===== src/rtl/pcs100_rx_decoder_if.sv =====
// Receive-side PCS byte interface: descrambled line bits in, framed bytes out.
// master = line/bit-stream side, slave = decoder side.
interface pcs100_rx_decoder_if #(
    parameter int LEN_W = 11
);
    logic             rx_bit;
    logic             rx_bit_en;
    logic [7:0]       rx_data;
    logic             rx_valid;
    logic             rx_sof;
    logic             rx_eof;
    logic             rx_err;
    logic             rx_active;
    logic [LEN_W-1:0] rx_len;

    modport master (
        output rx_bit, rx_bit_en,
        input  rx_data, rx_valid, rx_sof, rx_eof, rx_err, rx_active, rx_len
    );

    modport slave (
        input  rx_bit, rx_bit_en,
        output rx_data, rx_valid, rx_sof, rx_eof, rx_err, rx_active, rx_len
    );
endinterface


===== src/rtl/pcs100_rx_decoder.sv =====
// 100BASE-TX receive PCS decoder: J/K alignment, 4B5B decode, byte assembly
// (low nibble first) and start/end/error framing. All outputs registered.
module pcs100_rx_decoder #(
    parameter int MAX_BYTES = 1518,
    parameter int LEN_W     = 11
) (
    input  logic               clk125,
    input  logic               rst_n,
    pcs100_rx_decoder_if.slave rx_if
);
    localparam logic [4:0]       SYM_I   = 5'b11111;
    localparam logic [4:0]       SYM_J   = 5'b11000;
    localparam logic [4:0]       SYM_K   = 5'b10001;
    localparam logic [4:0]       SYM_T   = 5'b01101;
    localparam logic [4:0]       SYM_R   = 5'b00111;
    localparam logic [9:0]       SYM_JK  = {SYM_J, SYM_K};
    localparam logic [LEN_W-1:0] MAX_LEN = LEN_W'(MAX_BYTES);
    localparam logic [LEN_W-1:0] LEN_ONE = LEN_W'(1);

    typedef enum logic [1:0] {
        S_HUNT,
        S_DATA,
        S_END
    } state_t;

    state_t           state_q;
    // Only nine bits of history are stored: together with the arriving bit
    // they form the full 10-bit window, the oldest bit is never looked at.
    logic [8:0]       sr_q;
    logic [9:0]       sr_d;
    logic [2:0]       bit_cnt_q;
    logic             nib_hi_q;
    logic [3:0]       nib_lo_q;
    logic             pend_err_q;
    logic [7:0]       data_q;
    logic             valid_q;
    logic             sof_q;
    logic             eof_q;
    logic             err_q;
    logic             active_q;
    logic [LEN_W-1:0] len_q;

    logic [4:0]       grp;
    logic             grp_done;
    logic             grp_is_data;
    logic [3:0]       grp_nib;

    // Shift window including the bit arriving this cycle; group = low 5 bits.
    always_comb begin
        sr_d = {sr_q, rx_if.rx_bit};
    end

    assign grp      = sr_d[4:0];
    assign grp_done = (bit_cnt_q == 3'd4);

    // 4B5B data-group decode.
    always_comb begin
        grp_is_data = 1'b1;
        grp_nib     = 4'h0;
        case (grp)
            5'b11110: grp_nib = 4'h0;
            5'b01001: grp_nib = 4'h1;
            5'b10100: grp_nib = 4'h2;
            5'b10101: grp_nib = 4'h3;
            5'b01010: grp_nib = 4'h4;
            5'b01011: grp_nib = 4'h5;
            5'b01110: grp_nib = 4'h6;
            5'b01111: grp_nib = 4'h7;
            5'b10010: grp_nib = 4'h8;
            5'b10011: grp_nib = 4'h9;
            5'b10110: grp_nib = 4'hA;
            5'b10111: grp_nib = 4'hB;
            5'b11010: grp_nib = 4'hC;
            5'b11011: grp_nib = 4'hD;
            5'b11100: grp_nib = 4'hE;
            5'b11101: grp_nib = 4'hF;
            default:  grp_is_data = 1'b0;
        endcase
    end

    // Framing FSM with registered strobes; everything advances on rx_bit_en only.
    always_ff @(posedge clk125 or negedge rst_n) begin
        if (!rst_n) begin
            state_q    <= S_HUNT;
            sr_q       <= 9'h1FF;
            bit_cnt_q  <= 3'd0;
            nib_hi_q   <= 1'b0;
            nib_lo_q   <= 4'h0;
            pend_err_q <= 1'b0;
            data_q     <= 8'h00;
            valid_q    <= 1'b0;
            sof_q      <= 1'b0;
            eof_q      <= 1'b0;
            err_q      <= 1'b0;
            active_q   <= 1'b0;
            len_q      <= '0;
        end else begin
            // Strobes are single-cycle regardless of rx_bit_en.
            valid_q <= 1'b0;
            sof_q   <= 1'b0;
            eof_q   <= 1'b0;
            err_q   <= 1'b0;
            if (rx_if.rx_bit_en) begin
                sr_q <= sr_d[8:0];
                case (state_q)
                    S_HUNT: begin
                        if (sr_d == SYM_JK) begin
                            state_q    <= S_DATA;
                            bit_cnt_q  <= 3'd0;
                            nib_hi_q   <= 1'b0;
                            pend_err_q <= 1'b0;
                            len_q      <= '0;
                            active_q   <= 1'b1;
                        end
                    end
                    S_DATA: begin
                        if (!grp_done) begin
                            bit_cnt_q <= bit_cnt_q + 3'd1;
                        end else begin
                            bit_cnt_q <= 3'd0;
                            if (grp_is_data && !nib_hi_q) begin
                                nib_lo_q <= grp_nib;
                                nib_hi_q <= 1'b1;
                            end else if (grp_is_data && (len_q != MAX_LEN)) begin
                                data_q   <= {grp_nib, nib_lo_q};
                                valid_q  <= 1'b1;
                                sof_q    <= (len_q == '0);
                                len_q    <= len_q + LEN_ONE;
                                nib_hi_q <= 1'b0;
                            end else if (grp == SYM_T) begin
                                // Odd nibble count is reported at the end delimiter.
                                state_q    <= S_END;
                                pend_err_q <= nib_hi_q;
                            end else begin
                                // Overlong frame, premature I, or any invalid group.
                                eof_q    <= 1'b1;
                                err_q    <= 1'b1;
                                active_q <= 1'b0;
                                state_q  <= S_HUNT;
                            end
                        end
                    end
                    S_END: begin
                        if (!grp_done) begin
                            bit_cnt_q <= bit_cnt_q + 3'd1;
                        end else begin
                            bit_cnt_q <= 3'd0;
                            eof_q     <= 1'b1;
                            err_q     <= (grp != SYM_R) || pend_err_q;
                            active_q  <= 1'b0;
                            state_q   <= S_HUNT;
                        end
                    end
                    default: state_q <= S_HUNT;
                endcase
            end
        end
    end

    assign rx_if.rx_data   = data_q;
    assign rx_if.rx_valid  = valid_q;
    assign rx_if.rx_sof    = sof_q;
    assign rx_if.rx_eof    = eof_q;
    assign rx_if.rx_err    = err_q;
    assign rx_if.rx_active = active_q;
    assign rx_if.rx_len    = len_q;
endmodule


===== src/flat_wrapper.sv =====
// flat-port wrapper written by rule: the top's interface ports become plain ports
module pcs100_rx_decoder_flat 
#(
    parameter int MAX_BYTES = 1518,
    parameter int LEN_W     = 11
)
  (clk125, rst_n, rx_if_rx_bit, rx_if_rx_bit_en, rx_if_rx_data, rx_if_rx_valid, rx_if_rx_sof, rx_if_rx_eof, rx_if_rx_err, rx_if_rx_active, rx_if_rx_len);
  pcs100_rx_decoder_if #(.LEN_W(LEN_W)) rx_if_i ();
  input  logic clk125;
  input  logic rst_n;
  input wire logic [$bits(rx_if_i.rx_bit)-1:0] rx_if_rx_bit;
  input wire logic [$bits(rx_if_i.rx_bit_en)-1:0] rx_if_rx_bit_en;
  output wire logic [$bits(rx_if_i.rx_data)-1:0] rx_if_rx_data;
  output wire logic [$bits(rx_if_i.rx_valid)-1:0] rx_if_rx_valid;
  output wire logic [$bits(rx_if_i.rx_sof)-1:0] rx_if_rx_sof;
  output wire logic [$bits(rx_if_i.rx_eof)-1:0] rx_if_rx_eof;
  output wire logic [$bits(rx_if_i.rx_err)-1:0] rx_if_rx_err;
  output wire logic [$bits(rx_if_i.rx_active)-1:0] rx_if_rx_active;
  output wire logic [$bits(rx_if_i.rx_len)-1:0] rx_if_rx_len;
  assign rx_if_i.rx_bit = rx_if_rx_bit;
  assign rx_if_i.rx_bit_en = rx_if_rx_bit_en;
  assign rx_if_rx_data = rx_if_i.rx_data;
  assign rx_if_rx_valid = rx_if_i.rx_valid;
  assign rx_if_rx_sof = rx_if_i.rx_sof;
  assign rx_if_rx_eof = rx_if_i.rx_eof;
  assign rx_if_rx_err = rx_if_i.rx_err;
  assign rx_if_rx_active = rx_if_i.rx_active;
  assign rx_if_rx_len = rx_if_i.rx_len;
  pcs100_rx_decoder #(.MAX_BYTES(MAX_BYTES), .LEN_W(LEN_W)) u_core (.clk125(clk125), .rst_n(rst_n), .rx_if(rx_if_i));
endmodule

===== config.mk =====
export PLATFORM = asap7
export DESIGN_NAME = pcs100_rx_decoder_flat
export DESIGN_NICKNAME = d
export VERILOG_FILES = /design/src/rtl/pcs100_rx_decoder_if.sv /design/src/rtl/pcs100_rx_decoder.sv /design/src/flat_wrapper.sv
export SDC_FILE = /design/constraint.sdc
export NUM_CORES = 1
export LEC_CHECK = 0
export ABC_AREA = 1
export BUFFER_PORTS_ARGS = -buffer_cell BUFx4_ASAP7_75t_R
export CORE_ASPECT_RATIO = 0.8
export CORE_UTILIZATION = 36
export CORNER = WC
export CTS_BUF_LIST = BUFx4_ASAP7_75t_R
export DETAILED_ROUTE_END_ITERATION = 7
export PLACE_DENSITY = 0.65
export SLEW_MARGIN = 5
export SYNTH_ARGS = -nofsm -noshare
export SYNTH_HDL_FRONTEND = slang
export SYNTH_SLANG_ARGS = --single-unit

===== constraint.sdc =====
# times in ps, capacitances in fF
create_clock -name clk125 -period 475 [get_ports clk125]
set_input_delay 142.5 -clock clk125 [delete_from_list [all_inputs] [get_ports clk125]]
set_output_delay 142.5 -clock clk125 [all_outputs]
set_load 5 [all_outputs]

==> results of run 1 <==
-- worst max-delay path, stage by stage, from the launching register on --
cell	delay, ps
DFFASRHQNx1	98
BUFx6f	39
BUFx6f	28
NAND2x1	21
NOR2x1	26
NOR2x2	23
NAND3x2	19
OAI21x1	42
AND2x2	52
NOR2x2	28
INVx6	29
AND2x4	31
-- what timing repair did --
action / 4_1_cts / 5_1_grt
endpoints found under the setup margin: 19 / 18
pin swaps: 0 / 3
setup buffers: 2 / 8
hold endpoints to repair: 0 / 0
gates resized for setup: 1 / 1
-- sequential cells by signal, summed over array words and instances, names as in the netlist, 2 cells and up --
signal	count
u_core.nib_lo_q	4
u_core.state_q	2
u_core.rx_if.rx_len	11
u_core.rx_if.rx_data	8
u_core.bit_cnt_q	3
u_core.sr_q	9
-- final cells by class --
type / instances / area [um2]
clock buffer: 5 / 0.510
clock inverter: 3 / 0.233
fill: 562 / 58.7
inverter: 49 / 2.49
multi-input combinational: 185 / 19.9
sequential: 44 / 16.7
tap: 68 / 1.98
tie: 44 / 1.92
timing repair buffer: 65 / 6.21
-- stage by stage --
stage,utilization,hold slack [ps],power [uW]
after floorplan,-,79.8,197
after global placement,0.445,83.6,222
after detailed placement,0.445,83.6,224
after CTS,0.453,78.4,271
after global routing,0.460,77.3,282
final,0.460,77.1,271
-- worst max path at each step --
| stage | end | slack (ps) | depth (start not counted) |
|---|---|---|---|
| after floorplan | u_core.nib_hi_q$_DFFE_PN0P_ | 12 | 10 |
| after CTS | u_core.nib_lo_q[2]$_DFFE_PN0P_ | 0.4 | 12 |
| after global routing | u_core.rx_if.rx_data[1]$_DFFE_PN0P_ | -3 | 12 |
| final | u_core.nib_hi_q$_DFFE_PN0P_ | 10 | 11 |
| after detailed placement | u_core.nib_hi_q$_DFFE_PN0P_ | -18 | 9 |
| after global placement | u_core.nib_hi_q$_DFFE_PN0P_ | -14 | 9 |
-- cell usage in the layout (no fill, tap or decap), types with 2 or more instances in the layout --
cell	n
BUFx3	2
OR3x1	5
OR4x1	2
AO21x1	21
AND4x1	5
OAI21x1	41
BUFx2	27
BUFx6f	9
AND3x1	12
INVx1	38
NAND3x1	3
NAND2x1	24
OAI22x1	3
OA21x2	3
TIEHIx1	44
BUFx4	32
NOR2x1	24
NOR3x1	3
INVx3	2
AND2x4	3
INVx2	8
NAND2x2	3
NOR2x2	10
DFFASRHQNx1	44
AND2x2	7
AOI21x1	10
-- power by group --
part	total, uW	switching [uW]	leakage [uW]	internal (uW)
combinational	133	79.5	0.480	53.1
clock	47.2	30.0	0.0118	17.2
sequential	91.1	12.1	0.0938	78.8
total	271	122	0.586	149
-- cell families after synthesis --
| group | after synthesis | share of synthesized area |
|---|---|---|
| buf+inv | 60 | 0.101 |
| simple gates | 103 | 0.262 |
| other cells | 1 | 0.00108 |
| flops | 44 | 0.410 |
| compound gates | 80 | 0.217 |
| xor+xnor | 2 | 0.00789 |
-- layer usage --
metal / vias up / track usage / share of wire
M6: 0 / 0 / 0
M5: 0 / 0.0147 / 0.025
M3: 101 / 0.107 / 0.48
M2: 1577 / 0.138 / 0.42
M7: - / 0 / 0
M1: 1098 / - / -
M4: 22 / 0.0186 / 0.066
==> results.md, run 1 <==
* Detail Route Antenna Nets at 0
* Final wirelength at between 700 and 800 um
* Final Cycle Share at 0.978
* Most used flip-flop cell after synthesis: DFFASRHQNx1
* Yosys top cell by area: DFFASRHQNx1
* HPWL Detailed at approximately 550 um
* Pins Over Slew Limit at 0
* # H-tree levels at 2
* Row Count at 34
* Max frequency at between 2 and 2.5 GHz
* Worst Setup SP: u_core.sr_q[2]$_DFFE_PN1P_
* Place WS at -17.9 ps
* Most frequent cell after synthesis: DFFASRHQNx1
* Ys async rst share at 1.00
* Leakage at 0.586 uW
* Relative slew slack at 0.520
* Clk root buf: BUFx4
* Synth top area share at 0.410
* Mapped cell area at 40.6 um2
* Ant diodes at 0
* M3 WL post-DR at 344 um
* Total CTS buffers at 5
* Largest cells by area after synthesis: DFFASRHQNx1 (41%), OAI21x1 (12%), NAND2x1 (5.2%)
* Setup TNS at 0 ps
* Syn avg cell area at around 0.14 um2
* Critical Path RT at about 530 ps
* Unrepaired setup endpoints after global routing: yes
* M2 WL at ~300 um
* Maximum vdd drop at approximately 2300 uV
* Endpoints failing setup at 0
* Pwr dens at around 5400 nW/um2
* Fin. Hold Viols at 0
* Core Box Area at ~110 um2
* Yosys warning count at 1
* Worst R2R Path Depth at 11
* Reg2reg setup slack at around 10 ps
* CP Capture Type: register
* Post-route cell area at approximately 50 um2
* Layout area overhead at 22.8%
* Post-layout min period at between 400 and 500 ps
* DRC violations left at 0
* Seq/Total Area, Yosys at 0.410
* Via count at 2798
* Arrival time at the worst endpoint at between 500 and 600 ps
* Largest net degree at the start of global routing at 38
* Max-cap violations at 0
* CP Max Fanout at 10
* RR Endpoint: u_core.nib_hi_q$_DFFE_PN0P_
* Final worst slack at ~10 ps
* Yosys reg bits at 44
* Gr ovfl total at 0
* DRT iter0 DRCs at 40
* Initial Utilization at 0.374
* # IOs at 28
* Synth cell count leaders: DFFASRHQNx1 (44), OAI21x1 (41), INVx1 (39)
* DR pass1 iterations at 3
* Share of cells above drive strength 1 at 0.289
* CP Class: reg2reg
* Placer congestion estimate at ~0.53
* Die area at 160 um2
* FF-to-FF Start: u_core.sr_q[2]$_DFFE_PN1P_
* M4 WL post-DR at approximately 47 um
* Placed insts at roughly 450
* DR vias/cell at ~6
* Placed instance area at about 48 um2
* Worst-path clk slew at 43 ps
* Min-delay worst type: in2async
* Total Routing Usage GR at 0.0568
* Routed WL per cell at around 1.5 um
* Startpoint types: register
* Vias in the first global route at 2577
* Hold Buf Count CTS at 0
* CTS tree: built
* Die H at ~12 um
* Fin cells at about 460
* First-pass GRT wire length at approximately 1.2 mm
* Max Root-Sink Buffers at 2
* Sinks on Clock Net at 44
* Clock skew at ~6.8 ps
* Synthesized instance count at between 200 and 300
* Worst skew pair latency at 85 ps
* Die Width at between 10 and 15 um
* Outcome: finished clean
* Unique cell type count in the Yosys netlist at 36
* Input/output buffers at 27
* Net count, final at about 400
* Tightest Pin Transition at ~150 ps
No activity file was read; power rests on OpenSTA's default activity.
==> inputs of run 2 (changes only) <==
--- a/config.mk
+++ b/config.mk
@@ -13,4 +13,5 @@
 export CTS_BUF_LIST = BUFx4_ASAP7_75t_R
 export DETAILED_ROUTE_END_ITERATION = 7
+export MAX_ROUTING_LAYER = M5
 export PLACE_DENSITY = 0.65
 export SLEW_MARGIN = 5
==> constraint.sdc (replaced) <==
# times in ps, capacitances in fF
create_clock -name clk125 -period 475 [get_ports clk125]
set_input_delay 47.5 -clock clk125 [delete_from_list [all_inputs] [get_ports clk125]]
set_output_delay 47.5 -clock clk125 [all_outputs]
set_load 5 [all_outputs]
==> run 2 against run 1 <==
Register-to-register slack gained 5 ps; core utilization down 0.081 points; flip-flop and latch count did not move; clock skew shrank 0.80 ps.
==> results.md, run 2 (synthesis gave the netlist of run 1 again) <==
* Outcome: finished clean
* Worst skew pair latency at ~84 ps
* CTS tree: built
* Final wirelength at 690 um
* Initial Utilization at 0.374
* Worst-path clk slew at about 39 ps
* First-pass GRT wire length at around 1.2 mm
* DR vias/cell at 5.91
* Seq pwr share at 0.332
* Min-delay worst type: in2reg
* Relative slew slack at 0.450
* Vias in the first global route at ~2600
* Pins Over Slew Limit at 0
* Reg2reg setup slack at ~15 ps
* Tightest Pin Transition at around 180 ps
* Critical Path RT at approximately 530 ps
* Core Box Area at around 110 um2
* Clock skew at between 5 and 6 ps
* Routed WL per cell at 1.49 um
* CP Max Fanout at 10
* Largest net degree at the start of global routing at between 40 and 50
* # H-tree levels at 2
* Share of cells above drive strength 1 at 0.288
* Post-layout min period at between 400 and 500 ps
* Clk root buf: BUFx4
* Final Power at roughly 270 uW
* Clock Power Share at 0.185
* Most frequent CP cell: NOR2x2
* Leakage at between 0.5 and 0.6 uW
* WHS at approximately 7.2 ps
* Input/output buffers at 27
* Startpoint types: register
* Core Util, Final at 0.459
* Endpoints failing setup at 0
* Fin. Hold Viols at 0
* Gr ovfl total at 0
* Die H at roughly 12 um
* CP Capture Type: register
* DRT iter0 DRCs at 40
* Row Count at 34
* Fin cells at 464
* DR pass1 iterations at 3
* DRC violations left at 0
* Unrepaired setup endpoints after global routing: yes
* Most frequent cells in the layout: DFFASRHQNx1 (44), TIEHIx1 (44), OAI21x1 (41)
* Pwr dens at approximately 5500 nW/um2
* M3 WL post-DR at roughly 320 um
* CP Class: reg2reg
* Total CTS buffers at 5
* Detail Route Antenna Nets at 0
* Worst path slowest cell: DFFASRHQNx1
* Part of the power in combinational logic at 0.484
* M4 WL post-DR at 49 um
* HPWL Detailed at 522 um
* Max Root-Sink Buffers at 2
* Final Cycle Share at 0.967
* Placer congestion estimate at between 0.5 and 0.6
* Internal power at ~150 uW
* Total Routing Usage GR at 0.0734
* Placed insts at ~440
* Ant diodes at 0
* Layout area overhead at 22.6%
* Arrival time at the worst endpoint at about 520 ps
* Switching part of the total power at 0.436
* Net load switching power at roughly 120 uW
* Worst path max stage delay at between 90 and 100 ps
* Maximum vdd drop at between 2000 and 2500 uV
* Max-cap violations at 0
* Die Width at between 10 and 15 um
* Die area at 160 um2
* Net count, final at 399
* M2 WL at roughly 300 um
* Sinks on Clock Net at 44
* Via count at between 2000 and 3000
* Worst-path cell chain: BUFx6f > NOR2x2 > INVx2 > NOR2x2 > NOR2x2 > NAND3x2 > OAI21x1 > OAI21x1 > NOR2x2 > INVx6 > AND2x4
* Largest register FFs at 11
* Fillers at 594
* Max frequency at approximately 2.2 GHz
* # IOs at 28
run 2: changes by cell type in the layout (fill, tap and decap cells not counted), moves of 2 or more:
cell / change
INVx2: -2
BUFx3: +2
BUFx2: +2
BUFx4: +2
BUFx6f: -4
run 2: timing repair:
| action | CTS | global route |
|---|---|---|
| setup buffers | 1 | 12 |
| hold endpoints to repair | 35 | 0 |
| gates resized for setup | 2 | 2 |
| endpoints found under the setup margin | 10 | 23 |
| pin swaps | 1 | 5 |
| hold buffers | 1 | 0 |
run 2: path summary, 6_finish.rpt:
path                                                          from                                  to  cells after the start
worst min register to register  u_core.rx_if.rx_active$_DFFE_PN0P_  u_core.rx_if.rx_active$_DFFE_PN0P_                      1
worst max register to register          u_core.sr_q[2]$_DFFE_PN1P_         u_core.nib_hi_q$_DFFE_PN0P_                     11
worst max-delay path                    u_core.sr_q[2]$_DFFE_PN1P_         u_core.nib_hi_q$_DFFE_PN0P_                     11
worst min-delay path                                  rx_if_rx_bit          u_core.sr_q[0]$_DFFE_PN1P_                      2
min in group asynchronous                                    rst_n  u_core.rx_if.rx_len[6]$_DFFE_PN0P_                      2
max in group asynchronous                                    rst_n          u_core.sr_q[6]$_DFFE_PN1P_                      2
run 2: routing by layer:
layer	share of wire	vias up	track usage
M1	-	1100	-
M3	0.47	101	0.104
M6	0	0	-
M5	0.029	0	0.0168
M2	0.43	1519	0.137
M7	0	-	-
M4	0.071	23	0.0191
run 2: layout make-up:
type,count,area [um2],area share
multi-input combinational,185,19.9,0.399
sequential,44,16.7,0.335
timing repair buffer,66,6.07,0.122
inverter,49,2.48,0.0498
tap,68,1.98,0.0398
tie,44,1.92,0.0386
clock buffer,7,0.714,0.0143
clock inverter,1,0.102,0.00205
run 2: power by group through the flow:
stage	logic, uW	clock network (uW)	registers (uW)
2_1_floorplan	106	0	91.5
3_3_place_gp	126	0	92.6
3_5_place_dp	126	0	92.7
4_1_cts	128	52.3	90.7
5_1_grt	139	55.0	91.3
6_report	132	50.4	90.5
run 2: per-stage QoR:
| step | setup WS, ps | setup TNS, ps | instance area (um2) |
|---|---|---|---|
| after floorplan | 11.5 | 0 | 42.5 |
| after global placement | 7.43 | 0 | 47.9 |
| after detailed placement | 1.33 | 0 | 47.9 |
| after CTS | -0.750 | -0.750 | 48.9 |
| after global routing | -1.39 | -2.95 | 49.8 |
| final | 15.5 | 0 | 49.8 |
run 2: critical path, delay by kind of cell, from the launching register on:
family | cells | cell delay (ps)
simple gates | 6 | 173
flops | 1 | 98
buf+inv | 3 | 90
compound gates | 2 | 69
==> inputs of run 3 (changes only) <==
MAX_ROUTING_LAYER = default   (was M5)
PLACE_DENSITY = default   (was 0.65)
PLACE_DENSITY_LB_ADDON = 0.15   (was default)
==> run 3 against run 2 <==
Die area stayed put; global-route usage shrank 1.7 points; worst setup slack improved by 2.3 ps; final cell count shrank 0.22%; critical path depth rose by 1; core utilization hardly changed; critical path type unchanged; register-to-register slack better by 2 ps; power decreased by 2.5%; via count grew 0.26%; clock skew fell by 0.16 ps.
==> results.md, run 3 (synthesis gave the netlist of run 1 again) <==
* Routed WL per cell at between 1.5 and 2 um
* Ant diodes at 0
* Leakage at 0.585 uW
* Vias in the first global route at ~2500
* Row Count at 34
* Initial Utilization at 0.374
* # IOs at 28
* Fillers at around 610
* Maximum vdd drop at about 1800 uV
* Die Width at 13.9 um
* Worst skew pair latency at around 82 ps
* Outcome: finished clean
* Cell family with most CP delay: simple AND/OR/NAND/NOR gates
* Placer congestion estimate at a little over 0.5
* Relative slew slack at 0.461
* Max Root-Sink Buffers at 2
* Critical Path RT at 527 ps
* CP Capture Type: register
* Worst-path cell chain: BUFx6f > NOR2x2 > INVx2 > NOR2x2 > NOR2x2 > NAND3x2 > OAI21x1 > BUFx3 > NOR2x1 > AND2x4 > NAND2x1 > OAI21x1
* # H-tree levels at 2
* Core Box Area at between 100 and 150 um2
* Switching part of the total power at 0.445
* Most frequent CP cell: NOR2x2
* WHS at between 8 and 9 ps
* Endpoints failing setup at 0
* Tightest Pin Transition at 172 ps
* Largest net degree at the start of global routing at between 40 and 50
* Max-cap violations at 0
* M3 WL post-DR at ~360 um
* Input/output buffers at 27
* Sinks on Clock Net at 44
* Share of cells above drive strength 1 at 0.289
* Die area at 160 um2
* Gr ovfl total at 0
* Die H at roughly 12 um
* Net load switching power at ~120 uW
* CP bufs+invs at 3
* Total CTS buffers at 5
* Pwr dens at roughly 5300 nW/um2
* Largest register FFs at 11
* DR pass1 iterations at 3
* M4 WL post-DR at about 35 um
* Setup TNS at 0 ps
* HPWL Detailed at about 550 um
* Worst-path clk slew at approximately 36 ps
* Total Routing Usage GR at 0.0565
* Most frequent cells in the layout: DFFASRHQNx1 (44), TIEHIx1 (44), OAI21x1 (41)
* First-pass GRT wire length at 1.19 mm
* Net count, final at 400
* M2 WL at 322 um
* Post-layout min period at ~460 ps
* Worst path slowest cell: DFFASRHQNx1
* Layout area overhead at 22.6%
* Clock skew at 5.84 ps
* Fin. Hold Viols at 0
* Detail Route Antenna Nets at 0
* Part of the power in combinational logic at 0.502
* DRT iter0 DRCs at 46
* Clock Power Share at 0.160
* Max frequency at 2.19 GHz
* DRC violations left at 0
* CP Class: reg2reg
* Final wirelength at 735 um
* Min-delay worst type: in2reg
* Seq pwr share at 0.338
* Arrival time at the worst endpoint at a little over 500 ps
* Worst path max stage delay at between 90 and 100 ps
* Via count at approximately 2800
* Final Cycle Share at 0.963
* Pins Over Slew Limit at 0
* CP Max Fanout at 8
* DR vias/cell at 5.94
* Startpoint types: register
* Internal power at around 150 uW
* CTS tree: built
* Clk root buf: BUFx4
==> run 3: cell type report <==
cell class                      count  area, um2  area share
Clock inverter                      1     0.0729     0.00146
Clock buffer                        5      0.510      0.0102
Tap cell                           68       1.98      0.0398
Inverter                           49       2.48      0.0497
Timing Repair Buffer               67       6.27       0.126
Tie cell                           44       1.92      0.0386
Multi-Input combinational cell    185       19.9       0.400
Sequential cell                    44       16.7       0.335
==> run 3: final timing paths <==
check | from | endpoint | slack, ps | cells past startpoint
worst max-delay path | u_core.sr_q[2]$_DFFE_PN1P_ | u_core.nib_lo_q[2]$_DFFE_PN0P_ | 18 | 12
worst min-delay path | rx_if_rx_bit | u_core.sr_q[0]$_DFFE_PN1P_ | 9 | 2
worst max register to register | u_core.sr_q[2]$_DFFE_PN1P_ | u_core.nib_lo_q[2]$_DFFE_PN0P_ | 18 | 12
worst min register to register | u_core.nib_lo_q[1]$_DFFE_PN0P_ | u_core.rx_if.rx_data[1]$_DFFE_PN0P_ | 82 | 1
max in group asynchronous | rst_n | u_core.sr_q[7]$_DFFE_PN1P_ | 367 | 2
min in group asynchronous | rst_n | u_core.rx_if.rx_len[6]$_DFFE_PN0P_ | 14 | 2
==> run 3: worst register-to-register path: stages, from the launching register on <==
cell and delay [ps]:
DFFASRHQNx1 97, BUFx6f 40, NOR2x2 25, INVx2 20, NOR2x2 21, NOR2x2 24, NAND3x2 32, OAI21x1 25
BUFx3 39, NOR2x1 23, AND2x4 46, NAND2x1 24, OAI21x1 14
==> run 3: repair_timing <==
item | 4_1_cts | 5_1_grt
pin swaps | 1 | 6
endpoints found under the hold margin | 24 | 0
endpoints found under the setup margin | 7 | 27
hold buffers | 1 | 0
setup buffers | 3 | 13
gates resized for setup | 1 | 6
==> run 3: power groups by stage <==
stage                     clock, uW  sequential (uW)  combinational (uW)
final                          42.5             90.0                 134
after global routing           45.9             90.8                 141
after CTS                      43.7             90.0                 129
after detailed placement          0             91.9                 127
after global placement            0             91.7                 126
after floorplan                   0             91.5                 106
==> run 3: metrics by stage <==
step | utilization | worst slack, ps | std cells | power (uW) | area [um2]
final | 0.459 | 17.7 | 463 | 266 | 49.8
after global placement | 0.439 | -1.20 | 440 | 218 | 47.7
after detailed placement | 0.439 | -4.26 | 440 | 219 | 47.7
after CTS | 0.448 | 1.44 | 450 | 263 | 48.6
after global routing | 0.459 | -1.94 | 463 | 278 | 49.8
after floorplan | - | 11.5 | 333 | 197 | 42.5
==> run 3: layer usage <==
| metal | GRT usage | vias up | part of all wire |
|---|---|---|---|
| M1 | - | 1100 | - |
| M2 | 0.136 | 1554 | 0.44 |
| M3 | 0.109 | 75 | 0.49 |
| M4 | 0.0193 | 21 | 0.048 |
| M5 | 0.0127 | 0 | 0.020 |
| M6 | 0 | 0 | 0 |
| M7 | 0 | - | 0 |
